==> config.mk <==
export PLATFORM = asap7
export DESIGN_NAME = rom_loader_flat
export DESIGN_NICKNAME = d
export VERILOG_FILES = /design/src/rtl/rom_loader_if.sv /design/src/rtl/rom_loader.sv /design/src/flat_wrapper.sv
export SDC_FILE = /design/constraint.sdc
export NUM_CORES = 1
export LEC_CHECK = 0
export BUFFER_PORTS_ARGS = -buffer_cell BUFx3_ASAP7_75t_R
export CAP_MARGIN = 5
export CORE_MARGIN = 1.5
export CORE_UTILIZATION = 29
export CORNER = TC
export CTS_CLUSTER_SIZE = 16
export DETAILED_ROUTE_END_ITERATION = 6
export GPL_TIMING_DRIVEN = 0
export PLACE_DENSITY_LB_ADDON = 0.1
export SETUP_SLACK_MARGIN = 10.0
export SLEW_MARGIN = 30
export SYNTH_ARGS = -nofsm -noshare
export SYNTH_HDL_FRONTEND = slang
export SYNTH_SLANG_ARGS = --single-unit
==> constraint.sdc <==
# times in ps, capacitances in fF
create_clock -name clk -period 940 [get_ports clk]
set_input_delay 47 -clock clk [delete_from_list [all_inputs] [get_ports clk]]
set_output_delay 47 -clock clk [all_outputs]
set_load 5 [all_outputs]
==> src/rtl/rom_loader_if.sv <==
// Byte-stream input and ROM write port of the Hack instruction loader.
// slave: the loader side; master: the host link / ROM side.
interface rom_loader_if #(
  parameter int ADDR_WIDTH = 15,
  parameter int DATA_WIDTH = 16
);
  logic [7:0]            in_data;
  logic                  in_valid;
  logic                  in_ready;
  logic                  rom_we;
  logic [ADDR_WIDTH-1:0] rom_addr;
  logic [DATA_WIDTH-1:0] rom_data;

  modport slave (
    input  in_data, in_valid,
    output in_ready, rom_we, rom_addr, rom_data
  );

  modport master (
    output in_data, in_valid,
    input  in_ready, rom_we, rom_addr, rom_data
  );
endinterface

==> src/rtl/rom_loader.sv <==
// rom_loader: receives a length-prefixed big-endian word image as a byte
// stream and writes it sequentially into the instruction ROM from address 0,
// holding the CPU in reset while loading or after an aborted load.
// Optional: define ROM_LOADER_CHECKSUM_EN to require a trailing 8-bit
// checksum byte (sum mod 256 of all data bytes).
module rom_loader #(
  parameter int ADDR_WIDTH = 15,
  parameter int DATA_WIDTH = 16
) (
  input  logic          clk,
  input  logic          reset_n,
  input  logic          start,
  rom_loader_if.slave   bus,
  output logic          cpu_reset,
  output logic          busy,
  output logic          done,
  output logic          error
);

  typedef enum logic [3:0] {
    IDLE, LEN_HI, LEN_LO, DATA_HI, DATA_LO, WRITE, DONE, ERR
`ifdef ROM_LOADER_CHECKSUM_EN
    , CSUM
`endif
  } state_t;

  localparam logic [31:0]           DEPTH    = 32'd1 << ADDR_WIDTH;
  localparam logic [ADDR_WIDTH-1:0] ADDR_ONE = 1;
  localparam logic [ADDR_WIDTH:0]   CNT_ONE  = 1;

  state_t                state_q, state_d;
  logic [7:0]            len_hi_q, len_hi_d;
  logic [ADDR_WIDTH:0]   n_q, n_d;
  logic [ADDR_WIDTH:0]   wcnt_q, wcnt_d;
  logic [ADDR_WIDTH-1:0] addr_q, addr_d;
  logic [DATA_WIDTH-1:0] data_q, data_d;
  logic                  in_ready_q, in_ready_d;
  logic                  rom_we_q, rom_we_d;
  logic                  busy_q, busy_d;
  logic                  done_q, done_d;
  logic                  error_q, error_d;
  logic                  acc;
  logic [31:0]           len_ext;
`ifdef ROM_LOADER_CHECKSUM_EN
  logic [7:0]            csum_q, csum_d;
  state_t                end_st;
  assign end_st = CSUM;
`else
  state_t                end_st;
  assign end_st = DONE;
`endif

  assign acc     = bus.in_valid && in_ready_q;
  assign len_ext = {16'd0, len_hi_q, bus.in_data};

  // Next-state and next-output decode; all outputs are registered from state_d.
  always_comb begin
    state_d  = state_q;
    len_hi_d = len_hi_q;
    n_d      = n_q;
    wcnt_d   = wcnt_q;
    addr_d   = addr_q;
    data_d   = data_q;
`ifdef ROM_LOADER_CHECKSUM_EN
    csum_d   = csum_q;
`endif
    case (state_q)
      IDLE, DONE, ERR: begin
        if (start) begin
          state_d = LEN_HI;
          addr_d  = '0;
          wcnt_d  = '0;
`ifdef ROM_LOADER_CHECKSUM_EN
          csum_d  = '0;
`endif
        end
      end
      LEN_HI: if (acc) begin
        len_hi_d = bus.in_data;
        state_d  = LEN_LO;
      end
      LEN_LO: if (acc) begin
        n_d = len_ext[ADDR_WIDTH:0];
        if (len_ext == 32'd0)      state_d = end_st;
        else if (len_ext > DEPTH)  state_d = ERR;
        else                       state_d = DATA_HI;
      end
      DATA_HI: if (acc) begin
        data_d[15:8] = bus.in_data;
`ifdef ROM_LOADER_CHECKSUM_EN
        csum_d = csum_q + bus.in_data;
`endif
        state_d = DATA_LO;
      end
      DATA_LO: if (acc) begin
        data_d[7:0] = bus.in_data;
`ifdef ROM_LOADER_CHECKSUM_EN
        csum_d = csum_q + bus.in_data;
`endif
        state_d = WRITE;
      end
      WRITE: begin
        // Address wraps naturally at 2**ADDR_WIDTH; the count is one bit wider.
        addr_d  = addr_q + ADDR_ONE;
        wcnt_d  = wcnt_q + CNT_ONE;
        state_d = (wcnt_d == n_q) ? end_st : DATA_HI;
      end
`ifdef ROM_LOADER_CHECKSUM_EN
      CSUM: if (acc) state_d = (bus.in_data == csum_q) ? DONE : ERR;
`endif
      default: state_d = IDLE;
    endcase

`ifdef ROM_LOADER_CHECKSUM_EN
    in_ready_d = state_d inside {LEN_HI, LEN_LO, DATA_HI, DATA_LO, CSUM};
`else
    in_ready_d = state_d inside {LEN_HI, LEN_LO, DATA_HI, DATA_LO};
`endif
    rom_we_d = (state_d == WRITE);
    busy_d   = in_ready_d | rom_we_d;
    done_d   = (state_d == DONE);
    error_d  = (state_d == ERR);
  end

  // State and datapath registers.
  always_ff @(posedge clk or negedge reset_n) begin
    if (!reset_n) begin
      state_q    <= IDLE;
      len_hi_q   <= '0;
      n_q        <= '0;
      wcnt_q     <= '0;
      addr_q     <= '0;
      data_q     <= '0;
      in_ready_q <= 1'b0;
      rom_we_q   <= 1'b0;
      busy_q     <= 1'b0;
      done_q     <= 1'b0;
      error_q    <= 1'b0;
`ifdef ROM_LOADER_CHECKSUM_EN
      csum_q     <= '0;
`endif
    end else begin
      state_q    <= state_d;
      len_hi_q   <= len_hi_d;
      n_q        <= n_d;
      wcnt_q     <= wcnt_d;
      addr_q     <= addr_d;
      data_q     <= data_d;
      in_ready_q <= in_ready_d;
      rom_we_q   <= rom_we_d;
      busy_q     <= busy_d;
      done_q     <= done_d;
      error_q    <= error_d;
`ifdef ROM_LOADER_CHECKSUM_EN
      csum_q     <= csum_d;
`endif
    end
  end

  assign bus.in_ready = in_ready_q;
  assign bus.rom_we   = rom_we_q;
  assign bus.rom_addr = addr_q;
  assign bus.rom_data = data_q;
  assign busy         = busy_q;
  assign done         = done_q;
  assign error        = error_q;
  assign cpu_reset    = busy_q | error_q;

endmodule

==> src/flat_wrapper.sv <==
// flat-port wrapper written by rule: the top's interface ports become plain ports
module rom_loader_flat 
#(
  parameter int ADDR_WIDTH = 15,
  parameter int DATA_WIDTH = 16
)
  (clk, reset_n, start, cpu_reset, busy, done, error, bus_in_data, bus_in_valid, bus_in_ready, bus_rom_we, bus_rom_addr, bus_rom_data);
  rom_loader_if #(.ADDR_WIDTH(ADDR_WIDTH), .DATA_WIDTH(DATA_WIDTH)) bus_i ();
  input  logic clk;
  input  logic reset_n;
  input  logic start;
  output logic cpu_reset;
  output logic busy;
  output logic done;
  output logic error;
  input wire logic [$bits(bus_i.in_data)-1:0] bus_in_data;
  input wire logic [$bits(bus_i.in_valid)-1:0] bus_in_valid;
  output wire logic [$bits(bus_i.in_ready)-1:0] bus_in_ready;
  output wire logic [$bits(bus_i.rom_we)-1:0] bus_rom_we;
  output wire logic [$bits(bus_i.rom_addr)-1:0] bus_rom_addr;
  output wire logic [$bits(bus_i.rom_data)-1:0] bus_rom_data;
  assign bus_i.in_data = bus_in_data;
  assign bus_i.in_valid = bus_in_valid;
  assign bus_in_ready = bus_i.in_ready;
  assign bus_rom_we = bus_i.rom_we;
  assign bus_rom_addr = bus_i.rom_addr;
  assign bus_rom_data = bus_i.rom_data;
  rom_loader #(.ADDR_WIDTH(ADDR_WIDTH), .DATA_WIDTH(DATA_WIDTH)) u_core (.clk(clk), .reset_n(reset_n), .start(start), .bus(bus_i), .cpu_reset(cpu_reset), .busy(busy), .done(done), .error(error));
endmodule
# Yosys cells after proc, flatten, opt, wreduce, memory -nomap -nowiden
# Index checks and enable logic that the tools add are counted.
[op_classes] muxes=13 addsub=2 n_reduce_logical=11 order_cmp=1 bitwise_logic=2 n_eq_ne=16
[ops] cell="equality test 4 x 3 -> 1 bit (second input constant)" count=8
[ops] cell="logical NOT 32 bit" count=1
[ops] cell="case mux 16 bit (2 select lines)" count=1
[ops] cell="case mux 15 bit (2 select lines)" count=1
[ops] cell="2-to-1 mux 4 bit" count=6
[ops] cell="case mux 4 bit (6 select lines)" count=1
[ops] cell="adder 16 x 1 -> 16 bit (second input constant)" count=1
[ops] cell="equality test 16 bit" count=1
[ops] cell="equality test 4 x 2 -> 1 bit (second input constant)" count=4
[ops] cell="greater-than comparator 16 bit (second input constant)" count=1
[ops] cell="2-to-1 mux 16 bit" count=1
[ops] cell="adder 15 x 1 -> 15 bit (second input constant)" count=1
[ops] cell="2-to-1 mux 15 bit" count=1
[ops] cell="AND reduction 2 bit" count=5
[ops] cell="equality test 4 x 1 -> 1 bit (second input constant)" count=2
[ops] cell="2-to-1 mux 3 bit" count=2
[ops] cell="logical NOT 4 bit" count=1
[ops] cell="nonzero test 4 bit" count=1
[ops] cell="OR reduction 3 bit" count=1
[ops] cell="!= test 2 bit (second input constant)" count=1
[ops] cell="bitwise OR 1 bit" count=2
[ops] cell="nonzero test 2 bit" count=1
[ops] cell="logical AND 1 bit" count=1
[totals] in_bits=12 ff_bits=80 output_inout_bits=37 elab_cells=57

# Logic depth before layout (Yosys ltp)
# Gate-level depths: netlist of the first run.
[depth] word_depth=8 depth_mapped=9 ltp_nobuf=7

# Least setup slack after synthesis of the first run
# Ideal clock, no wire load.
[synth_timing] path_kind="register -> register" start="reg u_core.wcnt_q[2]" end="reg u_core.done_q (netlist: u_core.done)" period_less_slack_ps=375.6 t_arrival_ps=353.9 setup_ps=21.7 stages_incl_launch_ff=9 path_slack_ps=564.4 path_cell_list="DFFASRHQNx1 -> OR4x1 -> BUFx2 -> OR3x1 -> XNOR2x2 -> AND3x1 -> AND5x2 -> OR2x2 -> AND4x2"
[synth_between] elab_chain_len=5
[synth_rtl] element="start: declaration" line="rom_loader.sv:34" text="logic [ADDR_WIDTH:0] wcnt_q, wcnt_d;"
[synth_rtl] element="start signal: assignment" line="rom_loader.sv:146" text="wcnt_q <= wcnt_d;"
[synth_rtl] element="adder 16 x 1 -> 16 bit" line="rom_loader.sv:105" text="wcnt_d = wcnt_q + CNT_ONE;"
[synth_rtl] element="equality test 16 bit" line="rom_loader.sv:106" text="state_d = (wcnt_d == n_q) ? end_st : DATA_HI;"
[synth_rtl] element="2-to-1 mux 3 bit" line="rom_loader.sv:106"
[synth_rtl] element="case mux 4 bit (6 select lines)" line="rom_loader.sv:67" text="case (state_q)"
[synth_rtl] element="equality test 4 x 3 -> 1 bit" line="rom_loader.sv:121" text="done_d = (state_d == DONE);"
[synth_rtl] element="named net u_core.done_d" line="rom_loader.sv:40" text="logic done_q, done_d;"
[synth_rtl] element="end signal: assignment" line="rom_loader.sv:152" text="done_q <= done_d;"
[synth_rtl] element="end: declaration" line="rom_loader.sv:40"
# The timed path passes the listed nets, and every way through them passes these cells.
# A chain may end at the register's enable or synchronous reset.

# Worst setup path in the final report of the first run
# Same ends and word-level chain as after synthesis.

==> results of run 1 <==
synthesized netlist by cell type (3+ instances only):
library cell	count	area [um^2]
DFFASRHQNx1	79	29.9
INVx1	57	2.49
AO21x1	51	4.46
OA21x2	33	3.37
AND2x2	32	2.80
OR3x1	27	2.36
BUFx2	25	1.82
NAND2x1	22	1.92
OAI21x1	22	2.57
XNOR2x2	18	2.89
OR4x1	13	1.33
AND3x1	12	1.05
NOR2x1	11	0.962
OR2x2	10	0.875
AOI21x1	9	1.05
AND4x1	8	0.816
OA211x2	6	0.700
AO32x1	4	0.467
NOR3x1	4	0.642
OR5x1	3	0.350
power by group:
group,switching [mW],total [mW],internal [mW]
clock network,0.0367,0.0682,0.0315
logic,0.107,0.208,0.101
registers,0.0198,0.143,0.123
total,0.164,0.419,0.255
cells by family after synthesis:
kind of cell	Yosys count	synth area share, %
xor gates and xnor gates	19	4.66
and+or+nand+nor	146	21.0
DFF	79	45.8
buffers and inverters	86	7.31
AOI/OAI and AO/OA	132	21.2
other	1	0.0669
sequential cells by signal, indices dropped and copies added, names as in the netlist:
| name | flops |
|---|---|
| u_core.n_q | 16 |
| u_core.bus.rom_data | 16 |
| u_core.error | 1 |
| u_core.done | 1 |
| u_core.bus.in_ready | 1 |
| u_core.state_q | 3 |
| u_core.busy | 1 |
| u_core.wcnt_q | 16 |
| u_core.len_hi_q | 8 |
| u_core.bus.rom_we | 1 |
| u_core.bus.rom_addr | 15 |
path summary, 6_finish.rpt:
path | from | to | slack, ps
max | u_core.wcnt_q[2] | u_core.done | 530
min | reset_n | u_core.busy | 17
max reg2reg | u_core.wcnt_q[2] | u_core.done | 530
min reg2reg | u_core.n_q[15] | u_core.n_q[15] | 60
max in group asynchronous | reset_n | u_core.len_hi_q[5] | 894
min in group clk | bus_in_data[1] | u_core.bus.rom_data[1] | 20
routing by layer:
metal,global-route usage [%],up-vias
M7,0,-
M6,0,0
M5,1.33,0
M4,1.95,25
M3,10.9,167
M2,12.5,2603
M1,-,1782
layout by cell type, fill, tap and decap left out, types with 3 or more instances in the layout:
cell type	n
DFFASRHQNx1	79
TIEHIx1	79
INVx1	57
AO21x1	51
BUFx3	49
BUFx2	35
OA21x2	33
AND2x2	32
OR3x1	27
OAI21x1	22
NAND2x1	22
XNOR2x2	18
OR4x1	13
AND3x1	12
NOR2x1	11
OR2x2	10
BUFx4	10
AOI21x1	9
AND4x1	8
OA211x2	6
NOR3x1	4
AO32x1	4
OR5x1	3
per-stage QoR:
step / cell area, um^2 / power, mW
5_1_grt: 79.4 / 0.437
4_1_cts: 78.0 / 0.422
2_1_floorplan: 68.8 / 0.311
3_5_place_dp: 76.3 / 0.354
3_3_place_gp: 76.2 / 0.353
6_report: 79.4 / 0.419
cell type report:
type,instances,area [um^2],area share (%)
Multi-Input combinational cell,297,30.6,38.6
Sequential cell,79,29.9,37.7
Tie cell,79,3.46,4.35
Clock inverter,3,0.292,0.367
Clock buffer,12,1.50,1.89
Buffer,29,2.29,2.88
Timing Repair Buffer,60,5.58,7.03
Inverter,57,2.49,3.14
Tap cell,110,3.21,4.04
critical path, delay by kind of cell (launching register included):
family	cells	cell delay [ps]
XOR/XNOR	1	33
buffers and inverters	1	41
flip-flops	1	87
AND/OR/NAND/NOR	6	228
timing repair:
| action | 4_1_cts | 5_1_grt |
|---|---|---|
| hold buffers | 0 | 10 |
| hold endpoints to repair | 0 | 17 |
| setup endpoints to repair | 0 | 0 |
==> results.toml, run 1 <==
[die]
pin_count = 49
floorplan.initialDensity_pct = 29.5
core_ar_um2 = 222
fp-row-count = 55
dieArea_um2 = 325
chipHeight_um = 18.0
die_width_um = 18.0

[place]
dp.cells = 699
io_buffers = 48
preCtsSetupSlack_ps = 537
routabilityCongestion = 0.532
dp_hpwl_um = 1020

[drt]
m4_routed_wirelength_um = 100
via_count = 4577
drt-m2-wl_um = 615
drt_pre_antenna_iters = 3
detail_route.iter0.violations = 54
top_signal_layer_used = "M5"
wl_m3_um = 700
drc = 0
postRouteWirelength_um = 1440
detail-route-antenna-nets = 0
wire_per_inst_um = 1.98
post_drt_via_cell_ratio = 6.30

[critical_path]
timing.critical_path.arrival_ps = 458
worstPathRequired_ps = 988
start_kind = "register"
criticalPathCategory = "reg -> reg"
crit_chain = "OR4x1 > BUFx2 > OR3x1 > XNOR2x2 > AND3x1 > AND5x2 > OR2x2 > AND4x2"
worst_path_largest_cell_delay_ps = 87
worstSetupEndpointType = "register"
r2r_cells = 8
cell_with_the_biggest_individual_delay_on_the_critical_path = "DFFASRHQNx1"
crit_fanout = 10

[sta]
timing.final.crit_share_pct = 43.6
finalMaxSlewViolations = 0
setup_repair_after_global_routing_missed_its_margin = "no"
max-slew-margin-rel_pct = 77.3
hold_violations = 0
post-route-min-period_ps = 410
timing.final.setup_violations = 0
clock.fmax_mhz = 2440
setup_slack_ps = 530
setup_total_negative_slack_ps = 0
hold_ws_ps = 17.0
tightestPinTransition_ps = 72.6
timing.clock.skew_ps = 4.07

[synth]
synthArstFlopShare_pct = 100
ys_types = 32
ys_dominant_reg_cell = "DFFASRHQNx1"
syn_inst = 463
syn-mean-instance-area_um2 = 0.141
synth.yosys.seq_area_share_pct = 45.8
postSynthRegisterBits = 79
synth.yosys.warnings = 1
post_synth_instance_area_um2 = 65.4

[clock_network]
cts_tree = "done"
clkSinkCount = 79
clk_root_buffer_cell = "BUFx4"
worst_skew_pair.late_latency_ps = 66
cts-resized-gates = 0
postCtsSetupBuffers = 0
ctsLongestPathBuffers = 2
cts_inserted_buffers = 9
worst_setup_hold_path_clk_slew_ps = 26
cts.htree.levels = 3

[run_status]
outcome = "finished clean"

[job]
maxCapViolCount = 0

[cells_and_area]
drive_above_1_share_pct = 34.3
fillCellCount = 1082
antenna-diode-count = 0
utilization_pct = 35.8
finalNetCount = 624
final_cell_count_no_fill = 726
synthToLayoutAreaGrowth_pct = 21.4

[global_routing]
grt_first_pass_wirelength_um = 2240
grt_start_max_net_pins = 80
vias_in_the_first_global_route = 4192
grt_overflow_total = 0
globalRouteTotalUtil_pct = 5.46

[power_and_ir_drop]
max-vdd-ir-drop_uv = 1060
cellLeakagePower_nw = 59.5
pwr_density_cell_nw_per_um2 = 5280

[min_path]
holdCritPathClass = "in -> async"
Power figures use the tool's default switching activity.
==> run 2: changes to the inputs <==
- clock period: 940 -> 375 ps (I/O delays scaled with it)
==> run 2 against run 1 <==
Register-to-register slack worse by 520 ps; clock power is 140% higher; clock skew is 0.059 ps higher; final area is 4.4% higher; final cell count is 5.2% higher; combinational power grew to 2.6 times the previous value; critical path depth is 2 higher; worst setup slack worse by 520 ps; highest routed layer unchanged; via count is 4.4% higher.
==> results.toml, run 2 (synthesis results as in run 1) <==
[critical_path]
critical_path.startpoint = "u_core.wcnt_q[0]"
worstPathRequired_ps = 422
timing.critical_path.arrival_ps = 414
path_buf_inv = 3
critical_path.top_delay_family = "simple AND/OR/NAND/NOR gates"
start_kind = "register"
worstSetupEndpointType = "register"
critPathMostFrequentCell = "BUFx3"
crit_chain = "BUFx3 > BUFx3 > OR5x1 > OR3x1 > BUFx6f > OAI21x1 > AND3x1 > AND5x2 > OR2x2 > AND4x2"
critical_path.reg2reg.startpoint = "u_core.wcnt_q[0]"
cell_with_the_biggest_individual_delay_on_the_critical_path = "DFFASRHQNx1"
crit_fanout = 8
criticalPathCategory = "reg -> reg"
worst_path_largest_cell_delay_ps = 59

[sta]
setup_repair_after_global_routing_missed_its_margin = "yes"
timing.final.setup_violations = 0
max-slew-margin-rel_pct = 76.2
clock.fmax_mhz = 2730
tightestPinTransition_ps = 76.1
timing.clock.skew_ps = 4.13
hold_violations = 0
finalMaxSlewViolations = 0
timing.final.crit_share_pct = 97.7
setup_total_negative_slack_ps = 0
setup_slack_ps = 8.73
post-route-min-period_ps = 366

[die]
core_ar_um2 = 222
floorplan.initialDensity_pct = 29.5
fp-row-count = 55
dieArea_um2 = 325
die_width_um = 18.0
pin_count = 49
chipHeight_um = 18.0

[power_and_ir_drop]
post-layout-total-power_mw = 1.06
seq_power_share_pct = 33.8
swShare_pct = 39.2
pwr_density_cell_nw_per_um2 = 12800
pwr-share-clk_pct = 15.4
power.switching_mw = 0.416
cellLeakagePower_nw = 66.7
power_share_of_the_combinational_group_pct = 50.9
internal_power_mw = 0.644
max-vdd-ir-drop_uv = 2790

[drt]
drt_pre_antenna_iters = 3
detail_route.iter0.violations = 79
detail-route-antenna-nets = 0
via_count = 4779
post_drt_via_cell_ratio = 6.26
wire_per_inst_um = 2.00
drc = 0
postRouteWirelength_um = 1530

[global_routing]
vias_in_the_first_global_route = 4440
grt_first_pass_wirelength_um = 2360
grt_overflow_total = 0
grt_start_max_net_pins = 80
globalRouteTotalUtil_pct = 5.79

[clock_network]
cts_inserted_buffers = 9
clk_root_buffer_cell = "BUFx4"
cts_tree = "done"
worst_setup_hold_path_clk_slew_ps = 27
clkSinkCount = 79
ctsLongestPathBuffers = 2
cts.htree.levels = 3
worst_skew_pair.late_latency_ps = 65

[cells_and_area]
post-route-cell-area_um2 = 82.9
finalNetCount = 661
final_cell_count_no_fill = 764
synthToLayoutAreaGrowth_pct = 26.8
antenna-diode-count = 0
layout_common_cells = "DFFASRHQNx1, TIEHIx1, BUFx3"
drive_above_1_share_pct = 38.5

[place]
dp.cells = 699
preCtsSetupSlack_ps = -14.9
routabilityCongestion = 0.517
placedInstanceArea_um2 = 76.3
dp_hpwl_um = 1040
io_buffers = 48

[min_path]
hold_path.startpoint = "bus_in_data[2]"
holdCritPathClass = "in -> reg"

[run_status]
outcome = "finished clean"

[job]
maxCapViolCount = 0
run 2: cell count changes in the layout (fill, tap and decap cells not counted), sizes merged:
cell	delta
INV	+1
BUF	+37
run 2: area by class of cell:
| cell class | instances | area (um^2) |
|---|---|---|
| clock inverters | 4 | 0.335 |
| tie cells | 79 | 3.46 |
| flip-flops and latches | 79 | 29.9 |
| fillers | 1177 | 139 |
| clock buffers | 12 | 1.37 |
| repair buffers | 97 | 8.86 |
| multi-input cells | 297 | 30.8 |
| well taps | 110 | 3.21 |
| inverters | 57 | 2.49 |
| plain buffers | 29 | 2.46 |
run 2: repair_timing:
item                                    CTS  global route
pin swaps                                12            10
hold endpoints to repair                 78            25
gates resized for setup                   4             3
endpoints found under the setup margin    3             5
setup buffers                            16            12
hold buffers                             17             2
gates cloned                              0             0
run 2: per-stage QoR:
step	hold WS (ps)	util (%)
global route	2.44	37.3
finish	6.52	37.3
global placement	49.4	34.4
CTS	3.33	36.5
floorplan	-2.41	-
detailed placement	49.8	34.4
run 2: power by group through the flow:
| stage | combinational, mW | sequential [mW] | clock, mW |
|---|---|---|---|
| final | 0.539 | 0.358 | 0.163 |
| after global routing | 0.567 | 0.363 | 0.174 |
| after CTS | 0.534 | 0.359 | 0.168 |
| after detailed placement | 0.520 | 0.367 | 0 |
| after global placement | 0.518 | 0.367 | 0 |
| after floorplan | 0.421 | 0.359 | 0 |
run 2: worst min-delay path, stage by stage:
cell and delay [ps]:
BUFx2 15, BUFx3 19, AND2x2 20, AO21x1 17
run 2: layer usage:
metal	track usage [%]	wire length, um	vias up
M3	12.1	776	176
M7	0	0	-
M6	0	0	0
M1	-	-	1856
M5	1.11	18	0
M2	12.9	634	2727
M4	1.94	96	20
run 2: final timing paths:
path / endpoint / slack [ps] / cells after the start
setup / recovery: u_core.done / 9 / 10
hold / removal: u_core.bus.rom_data[10] / 7 / 4
setup reg to reg: u_core.done / 9 / 10
hold reg to reg: u_core.n_q[11] / 60 / 1
max in group asynchronous: u_core.n_q[5] / 259 / 6
min in group asynchronous: u_core.bus.rom_addr[4] / 7 / 4
==> run 3: changes to the inputs <==
- CORE_MARGIN: 1.5 -> 2.5
==> run 3 against run 2 <==
Non-clock buffer count is 1 higher; register-to-register slack worse by 3 ps; count of clock-buffer cells in the layout down 2; routed wire length increased by 3.3%; first-iteration DRC count increased by 59%.
==> results.toml, run 3 (synthesis results as in run 1) <==
[run_status]
outcome = "finished clean"

[critical_path]
crit_fanout = 9
criticalPathCategory = "reg -> reg"
worstSetupEndpointType = "register"
start_kind = "register"
timing.critical_path.arrival_ps = 419
worstPathRequired_ps = 424

[global_routing]
grt_start_max_net_pins = 80
grt_first_pass_wirelength_um = 2410
vias_in_the_first_global_route = 4357
grt_overflow_total = 0
globalRouteTotalUtil_pct = 4.70

[drt]
detail-route-antenna-nets = 0
wire_per_inst_um = 2.06
top_signal_layer_used = "M5"
drt_pre_antenna_iters = 2
drc = 0
via_count = 4853
m4_routed_wirelength_um = 132
detail_route.iter0.violations = 126
wl_m3_um = 741
postRouteWirelength_um = 1580
post_drt_via_cell_ratio = 6.36
drt-m2-wl_um = 669

[sta]
setup_repair_after_global_routing_missed_its_margin = "yes"
tightestPinTransition_ps = 71.2
finalMaxSlewViolations = 0
timing.clock.skew_ps = 4.90
max-slew-margin-rel_pct = 77.8
hold_violations = 0
timing.final.setup_violations = 0
setup_total_negative_slack_ps = 0
setup_slack_ps = 5.43
clock.fmax_mhz = 2710
post-route-min-period_ps = 370
timing.final.crit_share_pct = 98.6

[cells_and_area]
finalNetCount = 662
antenna-diode-count = 0
layout_common_cells = "DFFASRHQNx1, TIEHIx1, BUFx3"
drive_above_1_share_pct = 38.5
final_cell_count_no_fill = 763
synthToLayoutAreaGrowth_pct = 26.8

[die]
die_width_um = 20.0
fp-row-count = 54
pin_count = 49
chipHeight_um = 20.0
core_ar_um2 = 218
floorplan.initialDensity_pct = 30.0
dieArea_um2 = 401

[clock_network]
cts_inserted_buffers = 9
ctsLongestPathBuffers = 2
clkSinkCount = 79
worst_setup_hold_path_clk_slew_ps = 27
worst_skew_pair.late_latency_ps = 67
cts_tree = "done"
clk_root_buffer_cell = "BUFx4"
cts.htree.levels = 3

[place]
dp.cells = 697
dp_hpwl_um = 1100
preCtsSetupSlack_ps = -15.9
routabilityCongestion = 0.507
io_buffers = 48

[power_and_ir_drop]
cellLeakagePower_nw = 67.3
pwr_density_cell_nw_per_um2 = 12800
internal_power_mw = 0.637
seq_power_share_pct = 33.5
power.switching_mw = 0.424
swShare_pct = 40.0
max-vdd-ir-drop_uv = 2560
power_share_of_the_combinational_group_pct = 51.4
pwr-share-clk_pct = 15.1

[min_path]
holdCritPathClass = "in -> async"

[job]
maxCapViolCount = 0
-- run 3: layer usage --
metal / GRT usage [%] / vias up
M1: - / 1859
M2: 10.5 / 2776
M3: 9.02 / 185
M4: 2.11 / 33
M5: 1.28 / 0
M6: 0 / 0
M7: 0 / -
-- run 3: what timing repair did --
action | CTS | global route
pin swaps | 17 | 2
resized for setup | 3 | 5
endpoints found under the setup margin | 4 | 5
hold buffers | 17 | 2
endpoints found under the hold margin | 70 | 19
setup buffers | 22 | 7
-- run 3: area by class of cell --
type	instances	area, um^2
tap	108	3.15
multi-input combinational	297	30.7
buffer	29	2.49
clock buffer	10	1.12
sequential	79	29.9
clock inverter	6	0.525
inverter	57	2.49
tie	79	3.46
timing repair buffer	98	9.07
fill	1127	135
-- run 3: per-stage QoR --
step | power [mW] | util, % | instance area [um^2] | hold WS, ps
after global placement | 0.889 | 35.0 | 76.3 | 48.8
after floorplan | 0.780 | - | 68.9 | -2.41
after detailed placement | 0.891 | 35.0 | 76.3 | 49.4
after CTS | 1.07 | 37.3 | 81.3 | 2.87
final | 1.06 | 38.0 | 82.9 | 4.17
after global routing | 1.11 | 38.0 | 82.9 | 1.70
-- run 3: worst paths after layout --
| kind | from | end | slack, ps | depth (start not counted) |
|---|---|---|---|---|
| max in group asynchronous | reset_n | u_core.wcnt_q[13] | 290 | 5 |
| min | reset_n | u_core.bus.rom_addr[8] | 4 | 4 |
| max reg2reg | u_core.wcnt_q[1] | u_core.state_q[0] | 5 | 11 |
| max | u_core.wcnt_q[1] | u_core.state_q[0] | 5 | 11 |
| min in group clk | bus_in_data[3] | u_core.bus.rom_data[11] | 6 | 4 |
| min reg2reg | u_core.n_q[11] | u_core.n_q[11] | 60 | 1 |
-- run 3: power by group through the flow --
| stage | combinational [mW] | clock [mW] | sequential, mW |
|---|---|---|---|
| 6_report | 0.545 | 0.161 | 0.356 |
| 5_1_grt | 0.574 | 0.173 | 0.361 |
| 4_1_cts | 0.544 | 0.165 | 0.358 |
| 3_5_place_dp | 0.524 | 0 | 0.367 |
| 3_3_place_gp | 0.522 | 0 | 0.367 |
| 2_1_floorplan | 0.421 | 0 | 0.359 |
-- run 3: critical path: stages (launching register included) --
cell         delay, ps
DFFASRHQNx1         64
BUFx6f              22
OR4x1               39
BUFx6f              23
BUFx12f             20
OA221x2             37
AO211x2             24
OR3x1               31
AND5x2              35
OR2x2               26
BUFx3               18
NAND2x1             10
